[src/rtl/input_channel.sv]
// Generic FWFT FIFO: registered storage, head visible the cycle after the write.
// Latency 1 cycle write-to-read, no bypass; full_o deasserts the writer's ready.
module sync_fifo #(
  parameter int W       = 10,
  parameter int DEPTH_W = 2
) (
  input  logic         clk_i,
  input  logic         rst_ni,
  input  logic         push_i,
  input  logic [W-1:0] din_i,
  input  logic         pop_i,
  output logic [W-1:0] dout_o,
  output logic         vld_o,
  output logic         full_o
);
  localparam int DEPTH = 1 << DEPTH_W;

  logic [W-1:0]       mem_q [DEPTH];
  logic [W-1:0]       mem_d [DEPTH];
  logic [DEPTH_W-1:0] wr_ptr_q, wr_ptr_d;
  logic [DEPTH_W-1:0] rd_ptr_q, rd_ptr_d;
  logic [DEPTH_W:0]   count_q, count_d;
  logic               push_ok, pop_ok;

  assign full_o = (count_q == (DEPTH_W+1)'(DEPTH));
  assign vld_o  = (count_q != '0);
  assign dout_o = mem_q[rd_ptr_q];

  always_comb begin
    mem_d    = mem_q;
    wr_ptr_d = wr_ptr_q;
    rd_ptr_d = rd_ptr_q;
    push_ok  = push_i & ~full_o;
    pop_ok   = pop_i & vld_o;
    if (push_ok) begin
      mem_d[wr_ptr_q] = din_i;
      wr_ptr_d        = wr_ptr_q + 1'b1;
    end
    if (pop_ok) begin
      rd_ptr_d = rd_ptr_q + 1'b1;
    end
    count_d = count_q + {{DEPTH_W{1'b0}}, push_ok} - {{DEPTH_W{1'b0}}, pop_ok};
  end

  always_ff @(posedge clk_i or negedge rst_ni) begin
    if (!rst_ni) begin
      for (int i = 0; i < DEPTH; i++) mem_q[i] <= '0;
      wr_ptr_q <= '0;
      rd_ptr_q <= '0;
      count_q  <= '0;
    end else begin
      mem_q    <= mem_d;
      wr_ptr_q <= wr_ptr_d;
      rd_ptr_q <= rd_ptr_d;
      count_q  <= count_d;
    end
  end
endmodule

// Wormhole router input port: flit FIFO, XY route on head flits, packet-long one-hot request.
// Route latency 1 cycle after the head reaches the FIFO head; rdy_o drops when the FIFO is full.
module input_channel #(
  parameter int DATA_W      = 10,
  parameter int X_W         = 2,
  parameter int Y_W         = 2,
  parameter int ROUTER_X    = 0,
  parameter int ROUTER_Y    = 0,
  parameter int BUF_DEPTH_W = 2,
  parameter int OUT_N       = 5
) (
  input  logic              clk_i,
  input  logic              rst_ni,
  input  logic [DATA_W-1:0] data_i,
  input  logic              vld_i,
  output logic              rdy_o,
  output logic [OUT_N-1:0]  req_o,
  input  logic [OUT_N-1:0]  grant_i,
  input  logic [OUT_N-1:0]  oc_rdy_i,
  output logic [DATA_W-1:0] data_o,
  output logic              data_vld_o,
  output logic              flit_id_is_tail_o,
  output logic              err_o
);
  typedef enum logic {IDLE, BUSY} state_e;

  localparam int P_LOCAL = 0;
  localparam int P_NORTH = 1;
  localparam int P_EAST  = 2;
  localparam int P_SOUTH = 3;
  localparam int P_WEST  = 4;

  localparam logic [X_W-1:0] RX = X_W'(ROUTER_X);
  localparam logic [Y_W-1:0] RY = Y_W'(ROUTER_Y);

  state_e             state_q, state_d;
  logic [OUT_N-1:0]   route_q, route_d;
  logic [OUT_N-1:0]   route_calc;
  logic [DATA_W-1:0]  fifo_dat;
  logic               fifo_vld, fifo_full;
  logic               push, pop, xfer, err_pop;
  logic [1:0]         flit_id;
  logic [X_W-1:0]     dest_x;
  logic [Y_W-1:0]     dest_y;

  assign rdy_o = ~fifo_full;
  assign push  = vld_i & rdy_o;

  sync_fifo #(
    .W       (DATA_W),
    .DEPTH_W (BUF_DEPTH_W)
  ) u_fifo (
    .clk_i  (clk_i),
    .rst_ni (rst_ni),
    .push_i (push),
    .din_i  (data_i),
    .pop_i  (pop),
    .dout_o (fifo_dat),
    .vld_o  (fifo_vld),
    .full_o (fifo_full)
  );

  // flit_id bit 0 marks a head, bit 1 marks a tail (2'b11 is both).
  assign flit_id           = fifo_dat[DATA_W-1:DATA_W-2];
  assign dest_x            = fifo_dat[X_W+Y_W-1:Y_W];
  assign dest_y            = fifo_dat[Y_W-1:0];
  assign data_vld_o        = fifo_vld;
  assign data_o            = fifo_vld ? fifo_dat : '0;
  assign flit_id_is_tail_o = fifo_vld & flit_id[1];

  always_comb begin
    route_calc = '0;
    if (dest_x > RX)      route_calc[P_EAST]  = 1'b1;
    else if (dest_x < RX) route_calc[P_WEST]  = 1'b1;
    else if (dest_y > RY) route_calc[P_NORTH] = 1'b1;
    else if (dest_y < RY) route_calc[P_SOUTH] = 1'b1;
    else                  route_calc[P_LOCAL] = 1'b1;
  end

  assign xfer = fifo_vld & |(req_o & grant_i & oc_rdy_i);
  assign pop  = xfer | err_pop;

  always_comb begin
    state_d = state_q;
    route_d = route_q;
    req_o   = '0;
    err_o   = 1'b0;
    err_pop = 1'b0;
    case (state_q)
      IDLE: begin
        if (fifo_vld) begin
          if (flit_id[0]) begin
            route_d = route_calc;
            state_d = BUSY;
          end else begin
            // Orphan body/tail with no open packet: drop it and flag.
            err_o   = 1'b1;
            err_pop = 1'b1;
          end
        end
      end
      BUSY: begin
        req_o = route_q;
        if (xfer && flit_id[1]) begin
          route_d = '0;
          state_d = IDLE;
        end
      end
      default: state_d = IDLE;
    endcase
  end

  always_ff @(posedge clk_i or negedge rst_ni) begin
    if (!rst_ni) begin
      state_q <= IDLE;
      route_q <= '0;
    end else begin
      state_q <= state_d;
      route_q <= route_d;
    end
  end
endmodule
[config.mk]
export PLATFORM = ihp-sg13g2
export DESIGN_NAME = input_channel
export DESIGN_NICKNAME = d
export VERILOG_FILES = /design/src/rtl/input_channel.sv
export SDC_FILE = /design/constraint.sdc
export NUM_CORES = 1
export LEC_CHECK = 0
export BUFFER_PORTS_ARGS = -buffer_cell sg13g2_buf_2
export CORE_MARGIN = 20
export CORE_UTILIZATION = 45
export CTS_BUF_LIST = sg13g2_buf_4 sg13g2_buf_8
export CTS_CLUSTER_DIAMETER = 120
export DETAILED_ROUTE_END_ITERATION = 10
export PLACE_DENSITY_LB_ADDON = 0.05
export SYNTH_ARGS = -nofsm -noshare
export SYNTH_HDL_FRONTEND = slang
export SYNTH_SLANG_ARGS = --single-unit
[constraint.sdc]
create_clock -name clk_i -period 1.8 [get_ports clk_i]
set_input_delay 0.09 -clock clk_i [delete_from_list [all_inputs] [get_ports clk_i]]
set_output_delay 0.09 -clock clk_i [all_outputs]
set_load 0.005 [all_outputs]
; After elaboration in Yosys (flattened, before gate mapping)
; Index checks and enable logic that the tools add are counted.
[op_classes]
n_addsub = 4
n_mul = 0
div = 0
order_cmp = 5
eq_ne = 4
shift = 0
n_mux = 23
n_bitwise = 12
reduce_logical = 5
[op_table]
columns = operator, count
row1 = $bwmux 40, 1
row2 = $mux 10, 4
row3 = $bmux 10 s2, 1
row4 = $demux 10 s2, 1
row5 = $mux 5, 4
row6 = $and 5x5->5, 2
row7 = $pmux 5 s2, 1
row8 = $mux 1, 9
row9 = $ge 3x3->1 const B, 2
row10 = $not 2->3, 2
row11 = $and 1x1->1, 5
row12 = $reduce_or 5->1, 1
row13 = $add 2x1->2 const B, 2
row14 = $gt 2x1->1 const B, 2
row15 = $ne 2x2->1 const B, 2
row16 = $add 3x1->3, 1
row17 = $eq 3x3->1 const B, 1
row18 = $lt 3x1->1 const B, 1
row19 = $reduce_and 3->1, 1
row20 = $reduce_bool 3->1, 1
row21 = $sub 3x1->3, 1
row22 = $logic_and 1x1->1, 2
row23 = $mux 2, 1
row24 = $ne 2x1->1 const B, 1
row25 = other kinds (3), 4
[totals]
regBits = 53
latchBits = 0
ram_bits = 0
romBits = 0
output_inout_bits = 19
elab_cells = 62
mem_count = 0

; Logic depth before layout (Yosys ltp)
; Gate-level depths: netlist of the first run.
[depth]
word_depth = 10
depth_mapped = 8
depth_no_buf = 7

; Modules after synthesis
; A second synthesis of the first run with hierarchy kept.
[unflattened]
cells_unflattened = 196
area_unflattened_um2 = 4646.6
[by_module_without_submodules]
columns = mod, n_inst, cells_each, area_each_um2, seq_area_each_um2
row1 = sync_fifo, 1, 146, 3997.1, 2302.5
row2 = input_channel, 1, 50, 649.5, 196.0

; Worst setup path after synthesis of the first run
; No wires, ideal clock.
[synth_path]
path_type = register to register
startpoint = reg u_fifo.rd_ptr_q[0]
endpoint = reg route_q[0]
setup_time_ns = 0.117
t_arrival_ns = 0.976
slack_ns = 0.707
stages_incl_launch_ff = 7
period_less_slack_ns = 1.093
cell_sequence = dfrbpq_1 buf_4 mux4_1 nor2_1 nand3_1 nor3_1 a21o_1
[synth_between]
elab_chain_cells = 10
[synth_rtl]
columns = item, line
row1 = start: declaration, 21  ; logic [DEPTH_W-1:0] rd_ptr_q, rd_ptr_d;
row2 = start signal: assignment, 54  ; rd_ptr_q <= rd_ptr_d;
row3 = $not 2->3 (not written as such) *, 27  ; assign dout_o = mem_q[rd_ptr_q];
row4 = $bmux 10 s2 *, 27
row5 = $mux 10 (not written as such) * (2 in series), 27
row6 = $gt 2x1->1, 134  ; else if (dest_y > RY) route_calc[P_NORTH] = 1'b1;
row7 = $mux 1, 134
row8 = $mux 2, 132  ; if (dest_x > RX) route_calc[P_EAST] = 1'b1;
row9 = $mux 5, 151  ; if (flit_id[0]) begin
row10 = $mux 5, 150  ; if (fifo_vld) begin
row11 = $pmux 5 s2, 148  ; case (state_q)
row12 = end signal: assignment, 178  ; route_q <= route_d;
row13 = end: declaration, 96  ; logic [OUT_N-1:0] route_q, route_d;
; Every way passes the cells marked *; elsewhere a longest branch is shown, timed or not. The select of a mux whose other input is x is not followed.
; A chain may end at the register's enable or synchronous reset.

; Worst setup path after layout of the first run
[layout_path]
startpoint = reg u_fifo.rd_ptr_q[0]
endpoint = out data_o[1]
[layout_between]
elab_chain_cells = 5
[layout_rtl]
columns = item, line
row1 = $not 2->3 (not written as such), 27
row2 = $bmux 10 s2, 27
row3 = $mux 10 (not written as such) (2 in series), 27
row4 = $mux 10, 127  ; assign data_o = fifo_vld ? fifo_dat : '0;
row5 = end: declaration, 79  ; output logic [DATA_W-1:0] data_o,
; Every way passes these cells. The select of a mux whose other input is x is not followed.

==> results of run 1 <==
where the power goes:
group / internal, uW / switching [uW]
clock: 193 / 256
combinational: 959 / 606
sequential: 2300 / 261
total: 3450 / 1120
cell type report:
type,count,area share (%)
Clock buffer,9,2.63
Clock inverter,5,0.548
Inverter,8,0.877
Multi-Input combinational cell,115,36.0
Sequential cell,51,50.3
Tie cell,2,0.292
Timing Repair Buffer,54,9.32
through the flow:
step                cell area (um2)  cells
finish                         4970    244
global route                   4970    244
CTS                            4970    244
detailed placement             4810    230
global placement               4810    230
floorplan                      4490    188
cell usage in the layout, fill, tap and decap left out, drive strengths merged:
| cell | synthesis | final |
|---|---|---|
| nand2 | 6 | 6 |
| nor3 | 8 | 8 |
| buf | 12 | 63 |
| a22oi | 2 | 2 |
| nand4 | 3 | 3 |
| nand3b | 1 | 1 |
| mux4 | 10 | 10 |
| and4 | 1 | 1 |
| dfrbpq | 51 | 51 |
| xor2 | 2 | 2 |
| nand3 | 5 | 5 |
| mux2 | 43 | 43 |
| a21oi | 1 | 1 |
| a221oi | 1 | 1 |
| and2 | 12 | 12 |
| xnor2 | 4 | 4 |
| nor4 | 1 | 1 |
| inv | 8 | 13 |
| tielo | 1 | 2 |
| nor2 | 9 | 9 |
| o21ai | 3 | 3 |
| a21o | 2 | 2 |
| or4 | 1 | 1 |
state kept, by name, summed over array words and instances, names as in the netlist:
signal,count
u_fifo.count_q,3
u_fifo.wr_ptr_q,2
u_fifo.rd_ptr_q,2
u_fifo.mem_q,40
route_q,3
state_q,1
layer usage:
| layer | share of wire, % | GRT usage (%) |
|---|---|---|
| Metal2 | 51 | 14.1 |
| Metal3 | 48 | 9.61 |
| Metal4 | 0.66 | 0 |
| Metal5 | 0 | 0 |
worst max-delay path: cells and delay by family, from the launching register on:
family	cells	cell delay, ns
flops	1	0.34
buf+inv	2	0.32
mux	1	0.31
simple gates	1	0.09
logic make-up (layout without fill, tap and decap cells):
logic type | Yosys count | count (layout) | share of synthesized area, %
AOI/OAI and AO/OA | 9 | 9 | 2.31
muxes | 53 | 53 | 25.9
other | 1 | 2 | 0.162
xor gates and xnor gates | 6 | 6 | 1.94
DFF | 51 | 51 | 55.7
and+or+nand+nor | 47 | 47 | 9.76
buffers and inverters | 20 | 76 | 4.17
how the worst max path moves through the flow:
stage / endpoint / from
2_1_floorplan: route_q[0]$_DFFE_PN0P_ / u_fifo.rd_ptr_q[0]$_DFFE_PN0P_
4_1_cts: data_o[1] / u_fifo.rd_ptr_q[0]$_DFFE_PN0P_
3_3_place_gp: route_q[0]$_DFFE_PN0P_ / u_fifo.rd_ptr_q[1]$_DFFE_PN0P_
6_report: data_o[1] / u_fifo.rd_ptr_q[0]$_DFFE_PN0P_
3_5_place_dp: u_fifo.count_q[1]$_DFF_PN0_ / u_fifo.rd_ptr_q[1]$_DFFE_PN0P_
5_1_grt: data_o[1] / u_fifo.rd_ptr_q[0]$_DFFE_PN0P_
==> metrics.md, run 1 <==
| Metric | Value |
|---|---|
| CP Launch Type | flop |
| Area leader, netlist | dfrbpq_1 |
| Antenna Nets Post-Route | 0 |
| #FFs+latches synth | 51 |
| Worst reg2reg path depth | 5 |
| Slew Limit Fails | 0 |
| Final setup vio count | 0 |
| Port bufs | 35 |
| Overall die height | 140 um |
| Critical R2R Capture | u_fifo.count_q[1]$_DFF_PN0_ |
| Clock Latency Late Sink | 0.24 ns |
| Wire length on Metal3 | 3840 um |
| Clock sink count | 51 |
| Post-synth top cells | 51 x dfrbpq_1, 43 x mux2_1, 12 x and2_1 |
| Fillers | 522 |
| Syn avg cell area | 24.0 um2 |
| Setup tns final | 0 ns |
| FF-to-FF Start | u_fifo.rd_ptr_q[1]$_DFFE_PN0P_ |
| Max frequency | 710 MHz |
| Max rail drop VDD | 6.60 mV |
| Total Die Area | 19500 um2 |
| Routed len/inst | 32.5 um |
| Hpwl dp | 5940 um |
| Area occupied by multi-input gates | 1790 um2 |
| Layout Area Growth over Synthesis | 10.8% |
| Largest net degree at the start of global routing | 9 |
| IO Pins | 42 |
| N_taps | 0 |
| Ant. Diodes | 0 |
| Worst hold slack | 0.0511 ns |
| WL final | 7930 um |
| Core Footprint | 9390 um2 |
| Post-synthesis cell count | 187 |
| CP endpoint kind | output pin |
| Dpl ws | 0.440 ns |
| Layout Utilization | 52.9% |
| Worst path slowest cell | dfrbpq_1 |
| Final setup margin | 0.392 ns |
| Clock Pin Slew Worst Setup and Hold Paths | 0.05 ns |
| Tmin final | 1.41 ns |
| Total via count in the routed design | 1612 |
| Ys flop type | dfrbpq_1 |
| Part of the Yosys area used for sequential elements | 55.7% |
| Endpoints failing hold | 0 |
| DRC | 0 |
| Postcts setup bufs | 0 |
| Hold WC Path Type | in2async |
| Tcrit/Tclk final | 78.2% |
| H-tree depth | 3 |
| FP Rows | 25 |
| Metal4 wire len | 52 um |
| Power density over cell area | 922 nW/um2 |
| # Max-Cap Violations | 0 |
| Yosys warnings | 1 |
| Initial antenna violation count | 0 |
| Critical path required time | 1.71 ns |
| Clk buf depth | 2 |
| GP Congestion | 0.516 |
| Hold buffers post-CTS | 0 |
| Maximum fanout along the worst path | 7 |
| Leak | 0.304 uW |
| 1st-pass router iterations | 4 |
| First-iteration detailed-routing DRC count | 92 |
| Metal2 WL | 4030 um |
| Reg2reg setup slack | 0.42 ns |
| WP data arrival | 1.32 ns |
| CTS Buf Count | 9 |
| Global-route wire length before repair | 12100 um |
| Share of Yosys cell area claimed by the top area cell type | 55.7% |
| DR vias/cell | 6.61 |
| Crit-path max cell delay | 0.34 ns |
| Status | complete, no violations |
| RSZ-0062 raised after global routing | no |
| Pins over their fanout limit | 0 |
| Initial core utilization | 47.7% |
| CTS root buffer | buf_4 |
| Critical Path, Cell by Cell | buf_1 -> mux4_1 -> and2_1 -> buf_2 |
| Slew headroom | 88.7% |
| Share of layout cells above drive strength 1 | 21.3% |
| Count leader, synth | dfrbpq_1 |
| Clock Skews | 0.00701 ns |
| Tot GR Track Use | 5.80% |
| Cts repair resizes | 0 |
| Worst Path Class, Setup | reg2out |
| TritonCTS clock tree | built |
| Total power | 4580 uW |
| Vias in the first global route | 1739 |
| Area contributors post-synth | dfrbpq_1 56%, mux2_1 17%, mux4_1 8.5%, and2_1 2.4%, nor2_1 1.5% |
| Synth unique cells | 27 |
| Storage cell area | 2500 um2 |
| Chip width | 140 um |
| Final #Nets | 264 |
| Total gr overflow | 0 |
| Mapped cell area | 4480 um2 |
| Worst-Margin Slew | 0.284 ns |
Power figures use the tool's default switching activity.
==> run 2: changes to the inputs <==
==> constraint.sdc (replaced) <==
create_clock -name clk_i -period 1.2 [get_ports clk_i]
set_input_delay 0.06 -clock clk_i [delete_from_list [all_inputs] [get_ports clk_i]]
set_output_delay 0.06 -clock clk_i [all_outputs]
set_load 0.005 [all_outputs]
==> metrics.md, run 2 (synthesized netlist as in run 1, its figures left out) <==
| Metric | Value |
|---|---|
| Ant. Diodes | 0 (unchanged) |
| Chip width | 140 um (unchanged) |
| Biggest register | u_fifo.mem_q |
| Final #Nets | 284 (+7.6%) |
| N_taps | 0 (unchanged) |
| Total power | 7140 uW (+56%) |
| Total gr overflow | 0 (unchanged) |
| Total via count in the routed design | 1651 (+2.4%) |
| Tot GR Track Use | 5.68% (-0.11 points) |
| Layout Area Growth over Synthesis | 16.6% |
| Max rail drop VDD | 8.38 mV (+27%) |
| Total Die Area | 19500 um2 (unchanged) |
| DRC | 0 (unchanged) |
| CTS root buffer | buf_4 |
| Tcrit/Tclk final | 91.3% |
| Clock Latency Late Sink | 0.23 ns (about the same) |
| Largest net degree at the start of global routing | 9 (unchanged) |
| Core Footprint | 9390 um2 (unchanged) |
| Slew headroom | 91.1% (+2.4 points) |
| Metal4 wire len | 42 um (-19%) |
| 1st-pass router iterations | 4 (unchanged) |
| Layout Utilization | 55.7% (+2.8 points) |
| Routed len/inst | 29.8 um (-8.2%) |
| Worst Path Class, Setup | reg2reg |
| IO Pins | 42 (unchanged) |
| Hold WC Path Type | in2reg |
| Tmin final | 1.10 ns |
| Reg2reg setup slack | 0.10 ns (-0.32 ns) |
| Worst hold slack | 0.0400 ns (-0.0111 ns) |
| CP endpoint kind | flop |
| Clock Pin Slew Worst Setup and Hold Paths | 0.05 ns (about the same) |
| Commonest cells after routing, fill and taps aside | 49 x dfrbpq_1, 48 x buf_2, 43 x mux2_1 |
| Critical R2R Capture | u_fifo.mem_q[24]$_DFFE_PN0P_ |
| Overall die height | 140 um (unchanged) |
| FF-to-FF Start | u_fifo.count_q[2]$_DFF_PN0_ |
| Clk buf depth | 2 (unchanged) |
| WL final | 7870 um (-0.69%) |
| FP Rows | 25 (unchanged) |
| WP data arrival | 1.21 ns (-0.11 ns) |
| Share of layout cells above drive strength 1 | 27.7% (+6.3 points) |
| Finished Cell Area | 5230 um2 (+5.3%) |
| Metal2 WL | 4070 um (+0.87%) |
| Hpwl dp | 6140 um (+3.4%) |
| Dpl cell area | 4920 um2 (+2.3%) |
| Max frequency | 912 MHz |
| Most common cell after layout, fill and taps aside | dfrbpq_1 |
| GP Congestion | 0.517 (+0.25%) |
| # Max-Cap Violations | 0 (unchanged) |
| Power density over cell area | 1370 nW/um2 (+48%) |
| Clock sink count | 51 (unchanged) |
| Port bufs | 35 (unchanged) |
| Worst reg2reg path depth | 5 (unchanged) |
| Status | complete, no violations |
| Wire length on Metal3 | 3760 um (-2.1%) |
| TritonCTS clock tree | built |
| DR vias/cell | 6.25 (-5.3%) |
| H-tree depth | 3 (unchanged) |
| Slew Limit Fails | 0 (unchanged) |
| Pins over their fanout limit | 0 (unchanged) |
| RSZ-0062 raised after global routing | no |
| First-iteration detailed-routing DRC count | 79 (-14%) |
| Antenna Nets Post-Route | 0 (unchanged) |
| Final setup vio count | 0 (unchanged) |
| Setup tns final | 0 ns (unchanged) |
| Crit path launch | u_fifo.count_q[2]$_DFF_PN0_ |
| Vias in the first global route | 1873 (+7.7%) |
| Critical path required time | 1.31 ns (-0.40 ns) |
| Largest register FFs | 40 (unchanged) |
| Maximum fanout along the worst path | 6 (-1) |
| Endpoints failing hold | 0 (unchanged) |
| CP Launch Type | flop |
| Leak | 0.295 uW (-2.8%) |
| Critical Path Sink | u_fifo.mem_q[24]$_DFFE_PN0P_ |
| CTS Buf Count | 9 (unchanged) |
| Clock Skews | 0.00362 ns (-0.00339 ns) |
| Biggest regs | u_fifo.mem_q (40), route_q (3), u_fifo.count_q (3) |
| Global-route wire length before repair | 12200 um (+0.71%) |
| Initial antenna violation count | 0 (unchanged) |
| Initial core utilization | 47.7% (unchanged) |
| Worst-Margin Slew | 0.224 ns (-0.0598 ns) |
run 2: changes by cell type in the layout (fill, tap and decap cells not counted), moves of 3 or more:
cell and delta:
buf_2 +9, buf_1 +4, buf_4 +4, buf_8 +3
run 2: power by group:
| group | internal [uW] | switching, uW | total [uW] |
|---|---|---|---|
| Sequential | 3460 | 358 | 3820 |
| Combinational | 1640 | 1020 | 2660 |
| Clock | 289 | 365 | 654 |
| Total | 5390 | 1740 | 7140 |
run 2: metal layers:
| metal | share of wire [%] | global-route usage (%) | up-vias |
|---|---|---|---|
| Metal5 | 0 | 0 | - |
| Metal4 | 0.53 | 0 | 0 |
| Metal3 | 48 | 9.68 | 10 |
| Metal2 | 52 | 13.5 | 766 |
| Metal1 | - | - | 875 |
run 2: worst max-delay path, cell delays in order, from the launching register on:
cell	delay, ns
dfrbpq_1	0.24
a21oi_2	0.18
nand2_1	0.12
nor2_1	0.09
buf_1	0.16
mux2_1	0.19
run 2: repair_timing:
action | CTS | global route
setup endpoints to repair | 10 | 31
gates resized for setup | 6 | 12
setup buffers | 3 | 4
hold buffers | 0 | 0
pin swaps | 1 | 3
run 2: worst min path at each step:
| stage | to | from | depth (start not counted) | slack [ns] |
|---|---|---|---|---|
| finish | u_fifo.mem_q[36]$_DFFE_PN0P_ | data_i[6] | 2 | 0.04 |
| global placement | u_fifo.mem_q[35]$_DFFE_PN0P_ | data_i[5] | 2 | 0.27 |
| detailed placement | u_fifo.mem_q[26]$_DFFE_PN0P_ | data_i[6] | 2 | 0.28 |
| global route | u_fifo.mem_q[35]$_DFFE_PN0P_ | data_i[5] | 2 | 0.02 |
| CTS | u_fifo.mem_q[36]$_DFFE_PN0P_ | data_i[6] | 2 | 0.03 |
| floorplan | route_q[0]$_DFFE_PN0P_ | rst_ni | 0 | 0.16 |
run 2: through the flow:
stage,std cells,setup WS [ns]
after floorplan,188,0.107
after global placement,243,0.0228
after detailed placement,243,-0.0188
after CTS,260,0.00468
after global routing,264,0.00458
final,264,0.104
run 2: final cells by class:
type / count / area [um2]
Fill cell: 496 / 4160
Sequential cell: 51 / 2500
Multi-Input combinational cell: 115 / 1810
Timing Repair Buffer: 74 / 702
Clock buffer: 9 / 131
Inverter: 8 / 43.5
Clock inverter: 5 / 27.2
Tie cell: 2 / 14.5
==> run 3: changes to the inputs <==
--- a/config.mk
+++ b/config.mk
@@ -6,7 +6,6 @@
 export NUM_CORES = 1
 export LEC_CHECK = 0
 export BUFFER_PORTS_ARGS = -buffer_cell sg13g2_buf_2
-export CORE_MARGIN = 20
 export CORE_UTILIZATION = 45
 export CTS_BUF_LIST = sg13g2_buf_4 sg13g2_buf_8
 export CTS_CLUSTER_DIAMETER = 120
==> constraint.sdc (replaced) <==
create_clock -name clk_i -period 1.1 [get_ports clk_i]
set_input_delay 0.055 -clock clk_i [delete_from_list [all_inputs] [get_ports clk_i]]
set_output_delay 0.055 -clock clk_i [all_outputs]
set_load 0.005 [all_outputs]
==> metrics.md, run 3 (synthesized netlist as in run 1, its figures left out) <==
| Metric | Value |
|---|---|
| Worst reg2reg path depth | 7 (+2) |
| RSZ-0062 raised after global routing | yes |
| Largest register FFs | 40 (unchanged) |
| CP Launch Type | flop |
| Global-route wire length before repair | 13000 um (+6.6%) |
| Final std cells w/o fill | 272 (+3.0%) |
| Tot GR Track Use | 6.69% (+1.0 points) |
| H-tree depth | 3 (unchanged) |
| Overall die height | 135 um (-3.6%) |
| CP top delay family | flip-flops |
| WP data arrival | 1.04 ns (-0.17 ns) |
| CTS root buffer | buf_4 |
| WL final | 8430 um (+7.1%) |
| Fillers | 525 (+5.8%) |
| Cell internal pwr | 6000 uW (+11%) |
| Hold WC Path Type | in2reg |
| Critical Path, Cell by Cell | mux2_1 -> nor3_2 -> buf_1 -> nor2_1 -> nor2_1 -> buf_2 |
| Biggest register | u_fifo.mem_q |
| Hold path cells | 2 (unchanged) |
| First-iteration detailed-routing DRC count | 116 (+47%) |
| Initial core utilization | 45.9% (-1.8 points) |
| Worst path bufs/invs | 2 (+1) |
| Total Die Area | 18200 um2 (-7.0%) |
| Chip width | 135 um (-3.6%) |
| Worst path slowest cell | dfrbpq_2 |
| DR vias/cell | 6.43 (+2.8%) |
| Leak | 0.310 uW (+5.0%) |
| Max frequency | 916 MHz |
| Maximum fanout along the worst path | 4 (-2) |
| Endpoints failing hold | 0 (unchanged) |
| CP endpoint kind | output pin |
| Clk buf depth | 2 (unchanged) |
| N_taps | 0 (unchanged) |
| Clock Latency Late Sink | 0.24 ns (about the same) |
| Status | complete, no violations |
| Routed len/inst | 31.0 um (+4.0%) |
| Crit-path max cell delay | 0.22 ns (-0.02 ns) |
| Dpl ws | -0.00356 ns (+0.0153 ns) |
| FP Rows | 26 (+4.0%) |
| Placed Cells | 250 (+2.9%) |
| TritonCTS clock tree | built |
| Finished Cell Area | 5360 um2 (+2.5%) |
| Final setup vio count | 0 (unchanged) |
| Final #Nets | 292 (+2.8%) |
| Psw | 2030 uW (+16%) |
| Clock sink count | 51 (unchanged) |
| Worst-Margin Slew | 0.261 ns (+0.0370 ns) |
| Clock Skews | 0.00507 ns (+0.00146 ns) |
| Most common cell after layout, fill and taps aside | dfrbpq_1 |
| WP depth | 6 (+1) |
| 1st-pass router iterations | 4 (unchanged) |
| Sw Ratio | 25.2% (+0.80 points) |
| Slew headroom | 89.6% (-1.5 points) |
| Tcrit/Tclk final | 99.2% |
| Power density over cell area | 1500 nW/um2 (+9.7%) |
| Biggest regs | u_fifo.mem_q (40), route_q (3), u_fifo.count_q (3) |
| Largest net degree at the start of global routing | 9 (unchanged) |
| Commonest cells after routing, fill and taps aside | 47 x dfrbpq_1, 43 x mux2_1, 42 x buf_2 |
| Ant. Diodes | 0 (unchanged) |
| Vias in the first global route | 1839 (-1.8%) |
| Dpl cell area | 5030 um2 (+2.2%) |
| Share of layout cells above drive strength 1 | 28.3% (+0.66 points) |
| Setup tns final | 0 ns (unchanged) |
| Final setup margin | 0.00882 ns (-0.0951 ns) |
| Layout Area Growth over Synthesis | 19.6% |
| Clock Pin Slew Worst Setup and Hold Paths | 0.05 ns (about the same) |
| Combinational share of power | 38.9% (+1.6 points) |
| Flop pwr share | 52.1% (-1.4 points) |
| GP Congestion | 0.475 (-8.2%) |
| Initial antenna violation count | 0 (unchanged) |
| Port bufs | 35 (unchanged) |
| Total via count in the routed design | 1748 (+5.9%) |
| Antenna Nets Post-Route | 0 (unchanged) |
| Core Footprint | 9770 um2 (+4.0%) |
| Reg2reg setup slack | 0.02 ns (-0.08 ns) |
| Pins over their fanout limit | 0 (unchanged) |
| CTS Buf Count | 9 (unchanged) |
| # Max-Cap Violations | 0 (unchanged) |
| Tmin final | 1.09 ns |
| Max rail drop VDD | 7.56 mV (-9.8%) |
| Most Frequent Cell on Critical Path | nor2_1 |
| Total gr overflow | 0 (unchanged) |
| Clock power frac | 9.0% (-0.2 points) |
| IO Pins | 42 (unchanged) |
| Worst Path Class, Setup | reg2out |
| DRC | 0 (unchanged) |
| Slew Limit Fails | 0 (unchanged) |
| Hpwl dp | 6280 um (+2.3%) |
| Critical path required time | 1.04 ns (-0.27 ns) |
-- run 3: worst reg2reg max path, delay by kind of cell, from the launching register on --
family	cells	stage delay [ns]
buffers and inverters	3	0.25
and+or+nand+nor	2	0.23
muxes	1	0.21
DFF	1	0.20
AOI/OAI and AO/OA	1	0.07
-- run 3: cell type report --
cell class | count | area, um2 | share of cell area [%]
Tie cell | 2 | 14.5 | 0.271
Sequential cell | 51 | 2510 | 46.8
Inverter | 8 | 47.2 | 0.880
Clock inverter | 5 | 27.2 | 0.508
Multi-Input combinational cell | 115 | 1830 | 34.2
Clock buffer | 9 | 131 | 2.44
Timing Repair Buffer | 82 | 800 | 14.9
-- run 3: power by group through the flow --
| stage | clock network (uW) | logic, uW | registers, uW |
|---|---|---|---|
| final | 722 | 3130 | 4180 |
| after global routing | 829 | 3400 | 4250 |
| after CTS | 744 | 3030 | 4170 |
| after detailed placement | 0 | 2880 | 4190 |
| after global placement | 0 | 2800 | 4130 |
| after floorplan | 0 | 1970 | 4050 |
-- run 3: per-stage QoR --
| step | utilization [%] | hold WS, ns | total power (uW) |
|---|---|---|---|
| after global routing | 54.9 | 0.0000654 | 8480 |
| after detailed placement | 51.5 | 0.273 | 7070 |
| after CTS | 54.0 | 0.0141 | 7940 |
| final | 54.9 | 0.0245 | 8030 |
| after global placement | 51.5 | 0.269 | 6930 |
| after floorplan | - | 0.152 | 6020 |
-- run 3: final timing paths --
kind | startpoint | end
setup / recovery | u_fifo.rd_ptr_q[1]$_DFFE_PN0P_ | err_o
setup reg to reg | u_fifo.rd_ptr_q[0]$_DFFE_PN0P_ | route_q[1]$_DFFE_PN0P_
min in group asynchronous | rst_ni | u_fifo.mem_q[11]$_DFFE_PN0P_
hold / removal | data_i[8] | u_fifo.mem_q[28]$_DFFE_PN0P_
hold reg to reg | route_q[1]$_DFFE_PN0P_ | route_q[1]$_DFFE_PN0P_
max in group asynchronous | rst_ni | u_fifo.count_q[1]$_DFF_PN0_
-- run 3: repair_timing --
item / CTS / global route
hold buffers: 0 / 0
setup endpoints to repair: 17 / 49
pin swaps: 1 / 11
setup buffers: 4 / 4
gates resized for setup: 12 / 13
-- run 3: per-layer routing --
layer | vias to the layer above | routed length (um) | part of all wire [%] | track usage (%)
Metal1 | 892 | - | - | -
Metal2 | 827 | 4750 | 56 | 18.4
Metal3 | 29 | 3490 | 41 | 9.37
Metal4 | 0 | 186 | 2.2 | 0.104
Metal5 | - | 0 | 0 | 0
